--- src/rtl/ram_stream_reader.sv ---
// ram_stream_reader: streams COUNT words from a synchronous-read RAM, starting at BASE.
// Latency: start -> ram_en 1 cycle, first m_valid 3 cycles, 1 word/cycle while m_ready is high.
// Backpressure: 2-entry output buffer. Reads stall while buffered + in-flight words would exceed 2.
//
// Ports:
//   clk, rst                 rising-edge clock, synchronous active-high reset
//   start, base_addr, count  launch a transfer; sampled in IDLE only; count==0 gives an empty transfer
//   busy, done               transfer in progress / 1-cycle completion pulse
//   ram_en, ram_addr         read-only RAM port with 1-cycle read latency
//   ram_dout                 RAM read data, valid the cycle after ram_en
//   m_valid, m_data, m_last  output stream; m_last marks word count-1
//   m_ready                  sink handshake input
//   csum                     mod-2^DW sum of the accepted words (only with RAM_STREAM_CHECKSUM_EN)
// Build option: define RAM_STREAM_CHECKSUM_EN to add the csum output and its accumulator.
module ram_stream_reader #(
   parameter int AW = 8,
   parameter int DW = 16
) (
   input  logic          clk,
   input  logic          rst,
   input  logic          start,
   input  logic [AW-1:0] base_addr,
   input  logic [AW-1:0] count,
   output logic          busy,
   output logic          done,
   output logic          ram_en,
   output logic [AW-1:0] ram_addr,
   input  logic [DW-1:0] ram_dout,
   output logic          m_valid,
   output logic [DW-1:0] m_data,
   output logic          m_last,
   input  logic          m_ready
`ifdef RAM_STREAM_CHECKSUM_EN
   ,
   output logic [DW-1:0] csum
`endif
);

   typedef enum logic [1:0] {IDLE, RUN, DRAIN} state_t;

   state_t        state, state_nxt;
   logic [AW-1:0] rd_addr;      // next address to read
   logic [AW-1:0] rd_left;      // reads still to issue
   logic          rd_vld;       // read issued last cycle, so ram_dout is valid now
   logic          rd_last;      // that read was the final word
   logic [DW-1:0] buf0_data, buf1_data;
   logic          buf0_last, buf1_last;
   logic [1:0]    buf_cnt;      // buf0 is the head
   logic          pop, issue, issue_last, done_nxt, accept_start;
   logic [1:0]    occ;

   assign pop          = m_valid & m_ready;
   assign accept_start = (state == IDLE) && start;
   assign m_valid      = (buf_cnt != 2'd0);
   assign m_data       = buf0_data;
   assign m_last       = buf0_last & m_valid;
   assign busy         = (state != IDLE);
   assign ram_en       = issue;
   assign ram_addr     = rd_addr;

   // Buffer occupancy once this cycle's pop and arriving word are applied.
   // A read issued now lands one cycle later, so issuing only while this is
   // below 2 never overflows the buffer. Counting the pop as a credit in the
   // same cycle is what allows back-to-back reads at full rate.
   assign occ = buf_cnt + {1'b0, rd_vld} - {1'b0, pop};

   always_comb begin
      state_nxt  = state;
      issue      = 1'b0;
      issue_last = 1'b0;
      done_nxt   = 1'b0;
      case (state)
         IDLE: begin
            if (start) begin
               if (count == '0) begin
                  done_nxt = 1'b1;
               end else begin
                  state_nxt = RUN;
               end
            end
         end
         RUN: begin
            if (occ < 2'd2) begin
               issue = 1'b1;
               if (rd_left == AW'(1)) begin
                  issue_last = 1'b1;
                  state_nxt  = DRAIN;
               end
            end
         end
         DRAIN: begin
            if (pop && buf0_last) begin
               done_nxt  = 1'b1;
               state_nxt = IDLE;
            end
         end
         default: state_nxt = IDLE;
      endcase
   end

   always_ff @(posedge clk) begin
      if (rst) begin
         state     <= IDLE;
         done      <= 1'b0;
         rd_addr   <= '0;
         rd_left   <= '0;
         rd_vld    <= 1'b0;
         rd_last   <= 1'b0;
         buf_cnt   <= 2'd0;
         buf0_data <= '0;
         buf1_data <= '0;
         buf0_last <= 1'b0;
         buf1_last <= 1'b0;
      end else begin
         state   <= state_nxt;
         done    <= done_nxt;
         rd_vld  <= issue;
         rd_last <= issue_last;

         if (accept_start && (count != '0)) begin
            rd_addr <= base_addr;
            rd_left <= count;
         end else if (issue) begin
            rd_addr <= rd_addr + AW'(1);   // wraps at 2^AW
            rd_left <= rd_left - AW'(1);
         end

         case ({pop, rd_vld})
            2'b01: begin
               if (buf_cnt == 2'd0) begin
                  buf0_data <= ram_dout;
                  buf0_last <= rd_last;
               end else begin
                  buf1_data <= ram_dout;
                  buf1_last <= rd_last;
               end
               buf_cnt <= buf_cnt + 2'd1;
            end
            2'b10: begin
               buf0_data <= buf1_data;
               buf0_last <= buf1_last;
               buf_cnt   <= buf_cnt - 2'd1;
            end
            2'b11: begin
               if (buf_cnt == 2'd1) begin
                  buf0_data <= ram_dout;
                  buf0_last <= rd_last;
               end else begin
                  buf0_data <= buf1_data;
                  buf0_last <= buf1_last;
                  buf1_data <= ram_dout;
                  buf1_last <= rd_last;
               end
            end
            default: ;
         endcase
      end
   end

`ifdef RAM_STREAM_CHECKSUM_EN
   logic [DW-1:0] csum_q;

   always_ff @(posedge clk) begin
      if (rst) begin
         csum_q <= '0;
      end else if (accept_start) begin
         csum_q <= '0;
      end else if (pop) begin
         csum_q <= csum_q + m_data;
      end
   end

   assign csum = csum_q;
`endif

endmodule

--- config.mk ---
export PLATFORM = asap7
export DESIGN_NAME = ram_stream_reader
export DESIGN_NICKNAME = d
export VERILOG_FILES = /design/src/rtl/ram_stream_reader.sv
export SDC_FILE = /design/constraint.sdc
export NUM_CORES = 1
export LEC_CHECK = 0
export ABC_AREA = 0
export BUFFER_PORTS_ARGS = -buffer_cell BUFx2_ASAP7_75t_R
export CORE_ASPECT_RATIO = 1.75
export CORE_MARGIN = 1
export CORE_UTILIZATION = 50
export CORNER = WC
export DETAILED_ROUTE_END_ITERATION = 16
export GPL_ROUTABILITY_DRIVEN = 1
export PLACE_DENSITY = 0.74
export SETUP_SLACK_MARGIN = 10.0
export SLEW_MARGIN = 20
export SYNTH_ARGS = -nofsm -noshare
export SYNTH_HDL_FRONTEND = slang
export SYNTH_SLANG_ARGS = --single-unit
--- constraint.sdc ---
# times in ps, capacitances in fF
create_clock -name clk -period 520 [get_ports clk]
set_input_delay 52 -clock clk [delete_from_list [all_inputs] [get_ports clk]]
set_output_delay 52 -clock clk [all_outputs]
set_load 0.5 [all_outputs]
--- asap7_excerpts/config.mk ---
# Some lines of asap7/config.mk
# The design's config.mk overrides what is set with ?=.
export DONT_USE_CELLS          = *x1p*_ASAP7* *xp*_ASAP7*
export DONT_USE_CELLS          += SDF* ICG*
export PLACE_DENSITY ?= 0.60
export MIN_ROUTING_LAYER       ?= M2
export MIN_CLK_ROUTING_LAYER   ?= M4
export MAX_ROUTING_LAYER       ?= M7
--- asap7_excerpts/tech.lef ---
# Some lines of asap7/lef/asap7_tech_1x_201209.lef
LAYER M2
  TYPE ROUTING ;
  DIRECTION HORIZONTAL ;
  WIDTH 0.018 ;
  PITCH 0.045 0.036 ;
END M2
LAYER M3
  TYPE ROUTING ;
  DIRECTION VERTICAL ;
  PITCH 0.036 ;
  WIDTH 0.018 ;
END M3
LAYER M4
  TYPE ROUTING ;
  DIRECTION HORIZONTAL ;
  PITCH 0.048 ;
  WIDTH 0.024 ;
END M4
LAYER M5
  TYPE ROUTING ;
  DIRECTION VERTICAL ;
  PITCH 0.048 ;
  WIDTH 0.024 ;
END M5
LAYER M6
  TYPE ROUTING ;
  DIRECTION HORIZONTAL ;
  PITCH 0.064 ;
  WIDTH 0.032 ;
END M6
LAYER M7
  TYPE ROUTING ;
  DIRECTION VERTICAL ;
  PITCH 0.064 ;
  WIDTH 0.032 ;
  TYPE ROUTING ;
  DIRECTION VERTICAL ;
END M7
# Some lines of asap7/lef/asap7sc7p5t_28_R_1x_220121a.lef
SITE asap7sc7p5t
  CLASS CORE ;
  SIZE 0.054 BY 0.270 ;
END asap7sc7p5t
--- asap7_excerpts/setRC.tcl ---
# Some lines of asap7/setRC.tcl
# kohm/um and fF/um, for estimates until the routed wires are extracted.
set_layer_rc -layer M2 -resistance 4.62311E-02 -capacitance 1.84542E-01
set_layer_rc -layer M3 -resistance 3.63251E-02 -capacitance 1.53955E-01
set_layer_rc -layer M4 -resistance 2.03083E-02 -capacitance 1.89434E-01
set_layer_rc -layer M5 -resistance 1.93005E-02 -capacitance 1.71593E-01
set_layer_rc -layer M6 -resistance 1.18619E-02 -capacitance 1.76146E-01
set_layer_rc -layer M7 -resistance 1.25311E-02 -capacitance 1.47030E-01
set_wire_rc -signal -resistance 3.23151E-02 -capacitance 1.73323E-01
set_wire_rc -clock -resistance 5.13971E-02 -capacitance 1.44549E-01
--- asap7_excerpts/cells.lib ---
/* An excerpt, not the whole library; the values are those that the flow read. It holds, for a
   selection of cell families, the type with the most total area after synthesis of the first run.
   Some cells of the worst setup path after layout of the first run are included. Some of that
   path's arcs have their delay table, in full. Of an arc's conditions, only those that set its
   delay on the path are kept. All files have the units and conditions of the first. Everything else
   is left out. */
/* asap7/lib/NLDM/asap7sc7p5t_AO_RVT_SS_nldm_211120.lib.gz */
library (asap7sc7p5t_AO_RVT_SS_nldm_211120) {
  delay_model : table_lookup;
  capacitive_load_unit (1,ff);
  leakage_power_unit : "1pW";
  time_unit : "1ps";
  voltage_unit : "1V";
  input_threshold_pct_fall : 50;
  input_threshold_pct_rise : 50;
  nom_temperature : 100;
  nom_voltage : 0.63;
  output_threshold_pct_fall : 50;
  output_threshold_pct_rise : 50;
  slew_lower_threshold_pct_fall : 10;
  slew_lower_threshold_pct_rise : 10;
  slew_upper_threshold_pct_fall : 90;
  slew_upper_threshold_pct_rise : 90;
  operating_conditions (PVT_0P63V_100C) {
    process : 1;
    temperature : 100;
    voltage : 0.63;
  }
  lu_table_template (delay_template_7x7_x1) {
    variable_1 : input_net_transition;
    variable_2 : total_output_net_capacitance;
  }
  cell (AO221x2_ASAP7_75t_R) {
    area : 0.16038;
    pin (Y) {
      direction : output;
      function : "(A1 * A2) + (B1 * B2) + (C)";
      timing () {
        related_pin : "C";
        timing_sense : positive_unate;
        timing_type : combinational;
        when : "(A1 * !A2 * B1 * !B2)";
        cell_fall (delay_template_7x7_x1) {
          index_1 ("5, 10, 20, 40, 80, 160, 320");
          index_2 ("1.44, 2.88, 5.76, 11.52, 23.04, 46.08, 92.16");
          values ( \
            "54.8082, 61.2547, 71.4394, 88.1662, 117.826, 174.346, 286.143", \
            "56.0848, 62.5543, 72.6707, 89.4481, 119.079, 175.596, 287.419", \
            "58.3063, 64.7743, 74.9295, 91.6778, 121.361, 177.869, 289.688", \
            "62.758, 69.2186, 79.4233, 96.1649, 125.832, 182.332, 294.171", \
            "71.4384, 77.968, 88.1433, 104.862, 134.534, 191.056, 302.864", \
            "84.7245, 91.6039, 102.258, 119.502, 149.494, 206.073, 317.859", \
            "103.066, 110.394, 121.698, 139.487, 170.054, 227.125, 339.069" \
          );
        }
      }
    }
    pin (A1) {
      direction : input;
      capacitance : 0.436488;
    }
    pin (A2) {
      direction : input;
      capacitance : 0.404571;
    }
    pin (B1) {
      direction : input;
      capacitance : 0.483565;
    }
    pin (B2) {
      direction : input;
      capacitance : 0.450588;
    }
    pin (C) {
      direction : input;
      capacitance : 0.447812;
    }
  }
}
/* asap7/lib/NLDM/asap7sc7p5t_INVBUF_RVT_SS_nldm_220122.lib.gz */
library (asap7sc7p5t_INVBUF_RVT_SS_nldm_211120) {
  cell (BUFx2_ASAP7_75t_R) {
    area : 0.0729;
    leakage_power () {
      value : 1885.9;
    }
    pin (Y) {
      direction : output;
      function : "A";
    }
    pin (A) {
      direction : input;
      capacitance : 0.5065;
    }
  }
  cell (INVx1_ASAP7_75t_R) {
    area : 0.04374;
    leakage_power () {
      value : 707.158;
    }
    pin (Y) {
      direction : output;
      function : "!A";
    }
    pin (A) {
      direction : input;
      capacitance : 0.578766;
    }
  }
}
/* asap7/lib/NLDM/asap7sc7p5t_OA_RVT_SS_nldm_211120.lib.gz */
library (asap7sc7p5t_OA_RVT_SS_nldm_211120) {
  lu_table_template (delay_template_7x7_x1) {
    variable_1 : input_net_transition;
    variable_2 : total_output_net_capacitance;
  }
  cell (OA211x2_ASAP7_75t_R) {
    area : 0.11664;
    leakage_power () {
      value : 2244.72;
    }
    pin (Y) {
      direction : output;
      function : "(A1 * B * C) + (A2 * B * C)";
    }
    pin (A1) {
      direction : input;
      capacitance : 0.452518;
    }
    pin (A2) {
      direction : input;
      capacitance : 0.481403;
    }
    pin (B) {
      direction : input;
      capacitance : 0.364942;
    }
    pin (C) {
      direction : input;
      capacitance : 0.375156;
    }
  }
  cell (OA21x2_ASAP7_75t_R) {
    area : 0.10206;
    pin (Y) {
      direction : output;
      function : "(A1 * B) + (A2 * B)";
      timing () {
        related_pin : "A1";
        timing_sense : positive_unate;
        timing_type : combinational;
        cell_fall (delay_template_7x7_x1) {
          index_1 ("5, 10, 20, 40, 80, 160, 320");
          index_2 ("1.44, 2.88, 5.76, 11.52, 23.04, 46.08, 92.16");
          values ( \
            "36.3496, 41.6444, 50.326, 65.4204, 93.859, 149.856, 261.464", \
            "37.5927, 42.8843, 51.5694, 66.707, 95.1537, 151.156, 262.763", \
            "39.8877, 45.1951, 53.8744, 69.0198, 97.4958, 153.471, 265.095", \
            "44.634, 49.9064, 58.593, 73.675, 102.134, 158.12, 269.721", \
            "52.34, 57.9114, 66.7817, 82.0701, 110.547, 166.51, 277.919", \
            "63.6196, 69.3167, 78.7831, 94.3901, 123.102, 179.091, 290.639", \
            "78.4419, 84.8605, 94.8235, 111.069, 140.155, 196.44, 308.087" \
          );
        }
      }
    }
    pin (A1) {
      direction : input;
      capacitance : 0.513005;
    }
    pin (A2) {
      direction : input;
      capacitance : 0.542924;
    }
    pin (B) {
      direction : input;
      capacitance : 0.531608;
    }
  }
}
/* asap7/lib/NLDM/asap7sc7p5t_SEQ_RVT_SS_nldm_220123.lib */
library (asap7sc7p5t_SEQ_RVT_SS_nldm_220123) {
  cell (DFFHQNx1_ASAP7_75t_R) {
    area : 0.2916;
    leakage_power () {
      value : 3148.24;
    }
    pin (QN) {
      direction : output;
      function : "IQN";
    }
    pin (CLK) {
      direction : input;
      capacitance : 0.446638;
    }
    pin (D) {
      direction : input;
      capacitance : 0.524726;
    }
    ff (IQN,IQNN) {
      clocked_on : "CLK";
      next_state : "!D";
    }
  }
}
* Word-level counts from Yosys, hierarchy flattened *
Cells that the tools add are included.

storage, ports and cells
  output and inout bits = 29
  bits in registers = 57
  logic and storage cells = 84
  input port bits = 36

operators by class
  reductions and logical operators = 17
  bitwise logic cells = 4
  add/sub/neg operators = 6
  order comparisons = 1
  eq/ne operators = 15
  multiplexer cells = 30

operators by type and width
  operator             count
  $mux 16              4
  $pmux 16 s3          1
  $mux 8               4
  $pmux 16 s2          1
  $ne 2x2->1 const B   8
  $mux 1               10
  $mux 2               5
  $reduce_bool 2->1    5
  $add 8x1->8 const B  1
  $eq 8x1->1 const B   1
  $logic_not 8->1      1
  $reduce_bool 8->1    1
  $sub 8x1->8 const B  1
  $eq 2x1->1 const B   3
  $eq 2x2->1 const B   3
  $pmux 2 s3           1
  $reduce_and 5->1     1
  $logic_not 2->1      2
  $pmux 1 s2           2
  $pmux 2 s2           1
  $logic_and 1x1->1    3
  $pmux 1 s3           1
  $reduce_and 3->1     1
  $reduce_bool 3->1    1
  other kinds (9)      11

* Depth between registers and ports, before layout *
Gate-level depths: netlist of the first run.

  depth after elaboration = 8
  depth in mapped cells = 8
  mapped depth without buffers = 6

* Least setup slack after synthesis of the first run *
No wires, ideal clock.

  path type = register to register
  start = register buf_cnt[0]
  end = register rd_left[7]
  data required time = 491.5 ps
  slack = 113.8 ps
  cell stages (with the launch flop) = 9
  setup time = 28.5 ps
  period minus slack after synthesis = 406.2 ps
  buffers on the path = 2
  data arrival time = 377.7 ps
  path through = DFFHQNx1 BUFx6f OA21x2 AO221x2 NAND2x2 INVx4 BUFx4f AOI21x1 AO22x2

between the ends
  longest elaborated chain between the ends = 7
  elaborated cells between the ends (all ways) = 8
  those cells by class = add/sub: 2; order compare: 1; mux: 2; bitwise: 1; reduce/logical: 2

RTL lines
  item                                                                 line  text
  from (decl)                                                          48    logic [1:0] buf_cnt;
  from (signal assigned)                                               137   buf_cnt <= buf_cnt + 2'd1;
  from (signal assigned)                                               142   buf_cnt <= buf_cnt - 2'd1;
  parallel branches: the longest is 2 deep, another holds $add 2x1->2  --
  $sub 2x1->2 (*)                                                      65    assign occ = buf_cnt + {1'b0, rd_vld} - {1'b0, pop};
  $lt 2x2->1 (*)                                                       83    if (occ < 2'd2) begin
  $mux 1 (*)                                                           83
  $mux 1 (*)                                                           72    case (state)
  named net ram_en                                                     26    output logic ram_en,
  $reduce_bool 2->1 (no source line) (*)                               --
  to (signal assigned)                                                 122   rd_left <= count;
  to (signal assigned)                                                 125   rd_left <= rd_left - AW'(1);
  to (decl)                                                            43    logic [AW-1:0] rd_left;

Mark *: on every way through the listed nets, which the timed path passes.
A chain may end at the register's enable or synchronous reset.

* Final worst setup path of the first run *
  start = register buf_cnt[0]
  end = output ram_en

between the ends
  longest elaborated chain between the ends = 6
  elaborated cells between the ends (all ways) = 7
  those cells by class = add/sub: 2; order compare: 1; mux: 2; bitwise: 1; reduce/logical: 1

RTL lines
  item                                                                 line
  parallel branches: the longest is 2 deep, another holds $add 2x1->2  --
  $sub 2x1->2 (*)                                                      65
  $lt 2x2->1 (*)                                                       83
  $mux 1 (*)                                                           83
  $mux 1 (*)                                                           72
  to (decl)                                                            26

Mark *: on every way between the ends.

* Use of the excerpt's cells after synthesis of the first run *
cells by type
  library cell      count  area of all instances (sq um)
  DFFHQNx1          57     16.621
  OA211x2           37     4.316
  BUFx2             42     3.062
  INVx1             56     2.449
  OA21x2            21     2.143
  AO221x2           1      0.160
  other types (23)  164    16.184
  total             378    44.936

* Cell delays on the worst setup path of the routed design of the first run *
With extracted wires. A load is pins plus wire; the timer also models wire resistance, so a delay can differ from the table's value at that load.

start of the path
  path type = register to output
  clock arrival at the launching flip-flop = 88.1 ps

arcs
  library cell  arc      edge in and out  wire delay to the input (ps)  input transition (ps)  load (fF)  cell delay (ps)
  DFFHQNx2      CLK->QN  rise->fall       0.0                           29.4                   3.96       111.2
  OA21x2        A1->Y    fall->fall       0.3                           56.0                   1.07       46.3
  AO221x2       C->Y     fall->fall       0.0                           16.5                   4.65       70.0
  NAND2x2       A->Y     fall->rise       0.6                           41.6                   6.50       44.6
  INVx6         A->Y     rise->fall       1.2                           61.0                   19.61      38.9
  BUFx2         A->Y     fall->fall       1.7                           50.2                   0.71       40.4

at the end point
  data arrival time = 443.4 ps
  data required time = 468.0 ps
  slack = 24.6 ps

==> flow_results.org, run 1 <==
** Run status
- The run finished with clean final reports.

** Synthesis
- Synth Cell Area :: 44.9 um^2
- After synthesis, the most frequently instantiated cells are DFFHQNx1_ASAP7_75t_R (57), INVx1_ASAP7_75t_R (56), BUFx2_ASAP7_75t_R (42), OA211x2_ASAP7_75t_R (37).
- The number of nets in the synthesized netlist is slightly above 400.
- Share of the synthesized area in the top cell type :: between 30% and 40%
- Top_reg_cell synth :: DFFHQNx1_ASAP7_75t_R
- Number of library cell types mapped by synthesis :: 29
- Synth Area per Inst :: 0.119 um^2
- Cell types with the largest area share after synthesis :: DFFHQNx1_ASAP7_75t_R (37%), OA211x2_ASAP7_75t_R (9.6%), BUFx2_ASAP7_75t_R (6.8%), INVx1_ASAP7_75t_R (5.5%), AO21x1_ASAP7_75t_R (5.1%)
- Top cell type by total area after synthesis :: DFFHQNx1_ASAP7_75t_R
- The synthesized design contains 57 register bits.
- DFFHQNx1_ASAP7_75t_R is the most common cell in the netlist.
- Synthesis produced ~380 cells.
- Async set or reset register ratio after synthesis :: 0%
- Sequential cell area fraction in the yosys report :: 37.0%
- For this run, the number of Yosys warnings is 1.

** STA
- Slew Viols, Final :: 0
- Setup violations remaining at the end of the flow were counted as 0.
- Least-Margin Pin Slew :: 224 ps
- Summed negative setup slack over all endpoints :: 0 ps
- Worst clock skew on the final layout :: 6.24 ps
- Time the final worst path needs with I/O delays and setup :: between 400 and 500 ps
- Final Hold Viols :: 0
- Timing would allow up to 2.02 GHz.
- Measured against its own limit, the worst slew margin works out to 29.9%.
- The worst path uses 95.3% of the clock period.
- Worst path setup slack after routing :: 24.6 ps
- RSZ-0062 raised after global routing :: no

** Global route
- Pin count of the biggest net entering global routing :: 35
- First-pass GRT wire length :: 1.39 mm
- The via count of the first global-routing pass was between 3,000 and 4,000.
- Global-route congestion overflow total :: 0
- GR Util All Layers :: 8.06%

** Route
- After detailed routing, the M4 layer carries about 74 um of wire.
- For this block, the routed nets add up to roughly 850 um of wire.
- Number of iterations in the first detailed-routing pass :: 4
- Summed over all nets, wire length on M3 after detailed routing comes to between 400 and 500 um.
- Using the TritonRoute via totals, the vias-per-cell ratio works out to 6.34.
- The detail route stage leaves a number of antenna-violating nets equal to 0.
- For this block, wires on M2 add up to between 200 and 300 um.
- Initial drt markers :: 44
- Vias post-DR :: 3,283
- Dividing the detail-routed wire length by the instance count gives 1.64 um.
- # DRC :: 0

** Finish
- Net count, final :: 457
- Fraction of final layout cells with drive strength greater than 1 :: approximately two fifths
- The repair_antennas step left the layout with diodes totalling 0.
- The finished cells cover 52.4 um^2.
- After the flow finishes, the layout carries non-filler instances totaling 518.
- Fill cells in the final layout number 477.
- Compared with the post-synthesis result, the final layout area differs by 16.6%.

** Floorplanning
- Floorplan die height :: 14.5 um
- Die width :: roughly 9.2 um
- Pin placement for this block handled 65 I/O pins.
- The floorplan has 46 rows.
- Initial core utilization :: ~50%
- Area of the core :: 88.5 um^2
- The die covers between 100 and 150 um^2.

** Clock tree
- No sink is reached through more buffers than the 2 on the longest clock path.
- CTS built an H-tree with a depth of 3.
- For this design, the sink count on the clock tree is 57.
- TritonCTS built the clock tree.
- Clock buffers created by TritonCTS :: 9
- After clock tree synthesis, the clock-pin slew on the worst setup and hold paths is 31 ps.
- The root buffer cell chosen for the clock tree is BUFx4_ASAP7_75t_R.
- Clock insertion delay at the later pin of the skew report :: 90 ps

** Placement
- Placed standard-cell area :: 49.0 um^2
- Detailed placement finished with a half-perimeter wire length of 600 um.
- In this run, placement finished with an instance count of ~490.
- Setup slack after placement :: around 77 ps
- During placement, the flow inserted port buffers numbering 64.
- Weighted congestion at the end of routability-driven global placement :: ~0.54

** Worst setup path
- STA puts the critical path data required time at 468 ps.
- On the worst path, the slowest cell contributes a delay of 111 ps.
- Critical Path Start Type :: flop
- The worst setup path is of the flop to output port kind.
- Crit-path cells :: OA21x2 > AO221x2 > NAND2x2 > INVx6 > BUFx2
- In this design, the largest share of critical-path delay is due to compound AO/OA/AOI/OAI gates.
- STA classifies the critical path endpoint as an output port.
- Register-to-register setup slack :: roughly 55 ps
- Arrival time at the worst endpoint :: 443 ps
- Library cell contributing the largest single delay on the critical path :: DFFHQNx2_ASAP7_75t_R
- Buffers plus inverters on the worst setup path :: 2
- Maximum fanout along the worst path :: 22

** Pwr
- Static leakage :: 684 nW
- The worst-case IR drop observed on VDD is between 1.5 and 2 mV.
- Ratio of total power to cell area :: 5370 mW/mm^2

** Run
- Max-cap violations in this run came to 0.

** Worst hold path
- The worst hold path belongs to the class input pin to flop.
flip-flops by register name, indices dropped and copies added, names as in the netlist:
signal and cells:
rd_last 1, state 2, buf1_data 16, rd_vld 1
rd_left 8, buf1_last 1, done 1, m_data 16
ram_addr 8, buf_cnt 2, buf0_last 1
where the power goes:
group / internal (mW) / switching [mW]
Clock: 0.0786 / 0.0383
Combinational: 0.0245 / 0.0223
Sequential: 0.111 / 0.00611
Total: 0.214 / 0.0668
final timing paths:
kind / start / cells after the start / endpoint
worst max-delay path: buf_cnt[0] / 5 / ram_en
worst min-delay path: count[6] / 3 / rd_left[6]
worst min register to register: state[0] / 1 / done
worst max register to register: buf_cnt[1] / 6 / m_data[9]
per-stage QoR:
step                      util, %  power (mW)  hold WS, ps
final                        59.2       0.281         3.81
after global routing         59.2       0.289        0.146
after CTS                    58.9       0.282         1.66
after detailed placement     55.3       0.167         94.9
after global placement       55.3       0.167         94.1
after floorplan                 -       0.158         62.7
layout by cell type, fill, tap and decap left out:
master / count
AND2x2_ASAP7_75t_R: 5
AND3x1_ASAP7_75t_R: 15
AND4x1_ASAP7_75t_R: 5
AND5x1_ASAP7_75t_R: 8
AO21x1_ASAP7_75t_R: 25
AO21x2_ASAP7_75t_R: 1
AO221x2_ASAP7_75t_R: 1
AO22x2_ASAP7_75t_R: 1
AO32x1_ASAP7_75t_R: 3
AO33x2_ASAP7_75t_R: 1
AOI211x1_ASAP7_75t_R: 1
AOI21x1_ASAP7_75t_R: 10
AOI221x1_ASAP7_75t_R: 1
BUFx10_ASAP7_75t_R: 3
BUFx2_ASAP7_75t_R: 78
BUFx24_ASAP7_75t_R: 2
BUFx3_ASAP7_75t_R: 1
BUFx4_ASAP7_75t_R: 9
BUFx4f_ASAP7_75t_R: 2
DFFHQNx1_ASAP7_75t_R: 55
DFFHQNx2_ASAP7_75t_R: 2
INVx1_ASAP7_75t_R: 55
INVx2_ASAP7_75t_R: 1
INVx6_ASAP7_75t_R: 1
NAND2x1_ASAP7_75t_R: 21
NAND2x2_ASAP7_75t_R: 2
NOR2x1_ASAP7_75t_R: 26
OA211x2_ASAP7_75t_R: 37
OA21x2_ASAP7_75t_R: 21
OAI21x1_ASAP7_75t_R: 4
OR2x2_ASAP7_75t_R: 2
OR3x1_ASAP7_75t_R: 18
OR4x1_ASAP7_75t_R: 5
XNOR2x1_ASAP7_75t_R: 2
XNOR2x2_ASAP7_75t_R: 2
routing by layer:
layer / up-vias / share of wire, % / GRT usage, %
M7: - / 0 / 0
M6: 0 / 0 / 0
M5: 0 / 4.6 / 3.30
M4: 37 / 8.7 / 3.44
M3: 173 / 52 / 16.7
M2: 1723 / 35 / 15.7
M1: 1350 / - / -
logic make-up after synthesis:
logic type      share of synthesized area (%)
compound gates                           25.7
xor+xnor                                 1.49
buf+inv                                  13.9
flops                                    37.0
simple gates                             21.9
final cells by class:
| type | instances | area, um^2 | share of cell area, % |
|---|---|---|---|
| multi-input cells | 217 | 22.1 | 42.1 |
| flip-flops and latches | 57 | 16.7 | 31.8 |
| repair buffers | 79 | 5.77 | 11.0 |
| well taps | 92 | 2.68 | 5.12 |
| clock buffers | 16 | 2.64 | 5.03 |
| inverters | 57 | 2.58 | 4.92 |
repair_timing:
item,4_1_cts,5_1_grt
hold buffers,3,0
hold endpoints to repair,3,0
setup buffers,4,3
setup endpoints to repair,1,1
pin swaps,0,1
gates resized for setup,2,2
worst register-to-register path: stages, from the launching register on:
cell                  delay, ps
DFFHQNx2_ASAP7_75t_R        112
BUFx2_ASAP7_75t_R            51
NAND2x2_ASAP7_75t_R          22
NOR2x1_ASAP7_75t_R           17
AO21x2_ASAP7_75t_R          106
OA211x2_ASAP7_75t_R         115
OA21x2_ASAP7_75t_R           39
No activity file was read; power rests on OpenSTA's default activity.
==> run 2, diff against run 1 <==
--- a/config.mk
+++ b/config.mk
@@ -11,9 +11,10 @@
 export CORE_MARGIN = 1
 export CORE_UTILIZATION = 50
 export CORNER = WC
+export CTS_CLUSTER_DIAMETER = 25
 export DETAILED_ROUTE_END_ITERATION = 16
 export GPL_ROUTABILITY_DRIVEN = 1
-export PLACE_DENSITY = 0.74
+export PLACE_DENSITY_LB_ADDON = 0.3
 export SETUP_SLACK_MARGIN = 10.0
 export SLEW_MARGIN = 20
 export SYNTH_ARGS = -nofsm -noshare
==> flow_results.org, run 2 (synthesis results as in run 1) <==
** Run status
- Result of the run :: complete, no violations

** Finish
- Area growth from synthesis to layout :: 14.0%
- Leaving out fill and tap cells, the most frequent cells in the layout are BUFx2_ASAP7_75t_R (79), INVx1_ASAP7_75t_R (55), DFFHQNx1_ASAP7_75t_R (55).
- Fraction of final layout cells with drive strength greater than 1 :: 40.2%
- Fill cell instance count of the final layout :: 495
- Most common cell after layout, fill and taps aside :: BUFx2_ASAP7_75t_R
- Once layout is done, the placed cells without fillers occupy 51.2 um^2.
- Area of the multi-input gates :: 22.1 um^2
- Combined flip-flop and latch cell area :: 16.7 um^2
- Net count, final :: 456
- 0 antenna diodes ended up in the layout.

** Pwr
- Switching power :: 0.0655 mW
- Net switching fraction of the power :: 27.7%
- The share of total power dissipated in the clock network is 30.6%.
- VDD sags by at most 1.16 mV.
- For this design the static power due to leakage is 656 nW.
- Combinational logic burns 20.0% of the power.
- Registers are responsible for 49.5% of the overall power.
- Cell internal power was estimated by the tool at 0.171 mW.
- Ratio of total power to cell area :: 4620 mW/mm^2

** Placement
- Setup slack after placement :: 75.7 ps
- Placed standard-cell area :: 48.9 um^2
- Count of buffers from port buffering :: 64
- Detailed placement ended at an HPWL of 588 um.
- The congestion estimate from routability-driven global placement came to 0.532.

** Worst setup path
- STA classifies the critical path startpoint as a flop.
- The worst setup path is captured at an output port.
- The critical path is of the flop to output port type.
- Maximum fanout along the worst path :: 22
- Critical Path RT :: between 400 and 500 ps
- Arrival time at the worst endpoint :: 436 ps

** Clock tree
- Clock buffers created by TritonCTS :: 9
- Clock sinks :: 57
- No sink is reached through more buffers than the 2 on the longest clock path.
- H-tree level count :: 3
- Clock tree from TritonCTS :: built
- Clock-pin slew was measured on the worst setup and hold paths at between 20 and 30 ps.
- Clock insertion delay at the later pin of the skew report :: 90 ps
- Root buffer selected by CTS :: BUFx4_ASAP7_75t_R

** Run
- The tool flagged a number of max-cap violations equal to 0.

** Route
- Initial drt markers :: 60
- Number of iterations in the first detailed-routing pass :: 3
- In the routed layout, each cell is associated on average with a via count of 6.36.
- For this run, design rule violations remaining after detail routing come to 0.
- For this block, the routed nets add up to 854 um of wire.
- Vias post-DR :: 3,288
- Dividing the detail-routed wire length by the instance count gives 1.65 um.
- Once detail routing completed, the nets flagged for antenna violations numbered 0.

** STA
- Upper clock frequency limit :: 2.05 GHz
- Time the final worst path needs with I/O delays and setup :: between 400 and 500 ps
- Summed negative setup slack over all endpoints :: 0 ps
- RSZ-0062 raised after global routing :: no
- Final setup violation count :: 0
- Least-Margin Pin Slew :: approximately 220 ps
- The number of hold violations in the final report was 0.
- Slew Viols, Final :: 0
- Slew Limit Headroom :: 31.0%
- The clock arrives with 5.48 ps of skew.
- Worst path setup slack after routing :: 31.5 ps
- Period Utilization, post-route :: 93.9%

** Global route
- Global routing finished with a remaining overflow of 0.
- The via count of the first global-routing pass was 3,202.
- Pin count of the biggest net entering global routing :: 35
- GR Util All Layers :: under 10%
- The first global-routing pass estimated 1.39 mm of wire.

** Floorplanning
- The region available for standard cell placement spans slightly below 90 um^2.
- Once the floorplan was initialized, standard cells occupied 50.8% of the core.
- For this design the top-level I/O count stands at 65.
- Die width :: 9.17 um
- Area of the die :: 133 um^2
- Site Rows :: 46
- Floorplan die height :: 14.5 um

** Worst hold path
- Worst min-delay path class :: input pin to flop
-- run 2: cell count changes in the layout (fill, tap and decap cells not counted), sizes merged --
cell  delta
BUF      -3
INV      +2
-- run 2: layout make-up --
class | count | share of cell area [%]
multi-input cells | 217 | 43.1
inverters | 57 | 5.04
repair buffers | 78 | 11.2
clock buffers | 14 | 2.68
well taps | 92 | 5.24
flip-flops and latches | 57 | 32.5
clock inverters | 2 | 0.285
-- run 2: critical path: stages, from the launching register on --
cell and delay, ps:
DFFHQNx2_ASAP7_75t_R 105, OA21x2_ASAP7_75t_R 45, AO221x2_ASAP7_75t_R 70, NAND2x2_ASAP7_75t_R 45, INVx6_ASAP7_75t_R 39, BUFx2_ASAP7_75t_R 41
-- run 2: path summary, 6_finish.rpt --
check        depth (start not counted)         end  startpoint  slack [ps]
min reg2reg                          1        done    state[0]          97
min                                  3  rd_left[6]    count[6]           3
max reg2reg                          6   m_data[9]  buf_cnt[0]          55
max                                  5      ram_en  buf_cnt[0]          32
-- run 2: metrics by stage --
stage          power (mW)  hold WS (ps)  std cells  utilization (%)
2_1_floorplan       0.158          62.7        378                -
3_3_place_gp        0.166          94.2        491             55.3
3_5_place_dp        0.167          94.9        491             55.3
4_1_cts             0.237         0.978        513             57.5
5_1_grt             0.244         0.198        517             57.9
6_report            0.237          3.21        517             57.9
-- run 2: power groups by stage --
| stage | clock (mW) | sequential (mW) | combinational, mW |
|---|---|---|---|
| floorplan | 0 | 0.120 | 0.0381 |
| CTS | 0.0732 | 0.117 | 0.0467 |
| global placement | 0 | 0.121 | 0.0455 |
| global route | 0.0769 | 0.118 | 0.0499 |
| finish | 0.0723 | 0.117 | 0.0472 |
| detailed placement | 0 | 0.121 | 0.0459 |
-- run 2: timing repair --
action / CTS / global route
endpoints found under the setup margin: 1 / 1
pin swaps: 0 / 1
resized for setup: 2 / 2
setup buffers: 3 / 3
endpoints found under the hold margin: 3 / 1
hold buffers: 3 / 1
-- run 2: metal layers --
metal | up-vias | wire (um) | track usage (%)
M7 | - | 0 | 0
M6 | 0 | 0 | 0
M5 | 0 | 43 | 4.15
M4 | 44 | 66 | 3.47
M3 | 159 | 438 | 16.8
M2 | 1736 | 305 | 14.9
M1 | 1349 | - | -
==> run 3, diff against run 2 <==
--- a/config.mk
+++ b/config.mk
@@ -14,7 +14,7 @@
 export CTS_CLUSTER_DIAMETER = 25
 export DETAILED_ROUTE_END_ITERATION = 16
 export GPL_ROUTABILITY_DRIVEN = 1
-export PLACE_DENSITY_LB_ADDON = 0.3
+export PLACE_DENSITY = 0.7
 export SETUP_SLACK_MARGIN = 10.0
 export SLEW_MARGIN = 20
 export SYNTH_ARGS = -nofsm -noshare
==> flow_results.org, run 3 (synthesis results as in run 1) <==
** Run status
- The flow ran to the end, and the final reports show no timing, DRC or antenna violations.

** Worst setup path
- In this design, the largest share of critical-path delay is due to compound AO/OA/AOI/OAI gates.
- Of all nets on the critical path, the largest fanout is 11.
- The number of buffers and inverters on the critical path is 2.
- For this run, the slowest stage of the critical path takes 107 ps.
- Critical Path RT :: 468 ps
- Traced cell by cell, the critical path runs through OA21x2 > AO221x2 > NAND2x2 > INVx6 > BUFx2.
- Register-to-register setup slack :: approximately 54 ps
- Critical path class :: flop to output port
- Critical Path Start Type :: flop
- Arrival time at the worst endpoint :: 434 ps
- STA classifies the critical path endpoint as an output port.
- Library cell contributing the largest single delay on the critical path :: DFFHQNx2_ASAP7_75t_R

** Floorplanning
- Once the floorplan was initialized, standard cells occupied between 50 and 60% of the core.
- The core region is 88.5 um^2.
- Die width :: 9.17 um
- Site Rows :: 46
- Floorplan die height :: around 15 um
- The die covers between 100 and 150 um^2.
- Number of I/O pins :: 65

** Clock tree
- H-tree level count :: 3
- Buffers inserted during clock tree synthesis total 9.
- CTS clock-pin slew for the worst setup and hold paths :: 28 ps
- Clock latency on the worst-skew pair, taken at its later pin, is between 80 and 90 ps.
- TritonCTS built the clock tree.
- The tree built by TritonCTS fans out to between 50 and 60 sinks.
- Root buffer selected by CTS :: BUFx4_ASAP7_75t_R
- Max Buffers Root-to-Sink :: 2

** STA
- Setup repair after global routing left no endpoint under its margin.
- Slew Viols, Final :: 0
- On the final layout, the worst hold slack is 5.53 ps.
- Time the final worst path needs with I/O delays and setup :: just under 500 ps
- The number of hold violations in the final report is 0.
- Setup violations remaining at the end of the flow were counted as 0.
- Worst path setup slack after routing :: 34.3 ps
- Slew Limit Headroom :: 29.3%
- Summed over all failing endpoints, the final setup total negative slack is 0 ps.
- Least-Margin Pin Slew :: 226 ps
- Upper clock frequency limit :: just over 2 GHz
- Dividing the final minimum period by the clock period gives 93.4%.
- Worst clock skew on the final layout :: 5.52 ps

** Finish
- From synthesis to final layout, the design area changed by 13.8%.
- Combined flip-flop and latch cell area :: 16.7 um^2
- The post-route netlist has 39.8% of its cells at a drive strength greater than 1.
- Antenna Cells :: 0
- Fill cell instance count of the final layout :: 494
- At the end of the flow, the number of nets in the layout was roughly 460.
- Summing all multi-input logic gate instances after layout gives roughly 22 um^2.
- Number of standard cells in the final layout excluding fillers :: 514
- Leaving out fill and tap cells, the most frequent cells in the layout are BUFx2_ASAP7_75t_R (78), INVx1_ASAP7_75t_R (55), DFFHQNx1_ASAP7_75t_R (55).
- Most common cell after layout, fill and taps aside :: BUFx2_ASAP7_75t_R

** Route
- Routed wire length per instance :: 1.66 um
- Detailed routing inserted a total of 3,301 vias.
- Detail Route M3 WL :: roughly 450 um
- # DRC :: 0
- M2 layer wirelength in the final routing :: between 200 and 300 um
- Post-detailed-route via-to-cell ratio :: 6.42
- The routed design uses roughly 72 um of M4 wire.
- For this block, the initial DRC count from the detailed router was 63.
- Once detail routing completed, the nets flagged for antenna violations numbered 0.
- Post-detailed-routing wire length :: 851 um
- Number of iterations in the first detailed-routing pass :: 4

** Global route
- First-pass GRT wire length :: 1.40 mm
- The via count of the first global-routing pass came to 3,069.
- After global routing the overflow that remains totals 0.
- For this run, the total global-route usage over all layers was measured as under 10%.
- Pin count of the biggest net entering global routing :: 35

** Placement
- DP Cell Count :: around 500
- Port buffering added 64 buffers.
- The congestion estimate from routability-driven global placement came to 0.522.
- After legalization and detailed placement, the total HPWL measured 593 um.
- At the placement stage, the worst setup path has a slack of ~76 ps.

** Worst hold path
- The min-delay analysis places its worst path in the category input pin to flop.

** Run
- The tool flagged a number of max-cap violations equal to 0.

** Pwr
- Power spread over the standard cell area amounts to approximately 4600 mW/mm^2.
- Peak VDD IR :: 1.08 mV
- Static leakage :: between 600 and 700 nW
## run 3: final cells by class
class / count / area share, %
Multi-Input combinational cell: 217 / 43.2
Tap cell: 92 / 5.25
Timing Repair inverter: 1 / 0.171
Inverter: 57 / 5.05
Clock buffer: 14 / 2.77
Timing Repair Buffer: 76 / 11.0
Sequential cell: 57 / 32.6
## run 3: final timing paths
kind              cells past startpoint  startpoint    endpoint
setup reg to reg                      6  buf_cnt[0]   buf0_last
setup / recovery                      5  buf_cnt[0]      ram_en
hold reg to reg                       1    state[0]        done
hold / removal                        3    count[6]  rd_left[6]
## run 3: through the flow
stage | power, mW | instance area (um^2) | util (%)
after floorplan | 0.158 | 44.9 | -
after detailed placement | 0.167 | 48.9 | 55.3
after global placement | 0.167 | 48.9 | 55.3
after global routing | 0.241 | 51.1 | 57.8
after CTS | 0.234 | 50.9 | 57.5
final | 0.233 | 51.1 | 57.8
## run 3: timing repair
| item | in CTS | in global routing |
|---|---|---|
| gates resized for setup | 2 | 2 |
| cloned | 0 | 1 |
| endpoints found under the hold margin | 2 | 1 |
| hold buffers | 2 | 1 |
| pin swaps | 0 | 1 |
| setup buffers | 5 | 0 |
| endpoints found under the setup margin | 1 | 1 |
## run 3: report_power, final
group	internal (mW)	total (mW)	leakage [nW]	switching, mW
Combinational	0.0241	0.0471	485	0.0225
Sequential	0.111	0.117	150	0.00615
Clock	0.0363	0.0690	22.9	0.0327
Total	0.171	0.233	658	0.0614
## run 3: routing by layer
metal,part of all wire (%),global-route usage [%]
M2,35,15.2
M3,53,17.1
M4,8.5,3.59
M5,3.8,3.21
M6,0,0
M7,0,0
## run 3: worst reg2reg max path: stages, from the launching register on
cell and delay [ps]:
DFFHQNx2_ASAP7_75t_R 107, BUFx2_ASAP7_75t_R 48, NAND2x2_ASAP7_75t_R 24, NOR2x1_ASAP7_75t_R 17, AO21x2_ASAP7_75t_R 104, OA211x2_ASAP7_75t_R 121
OA21x2_ASAP7_75t_R 40
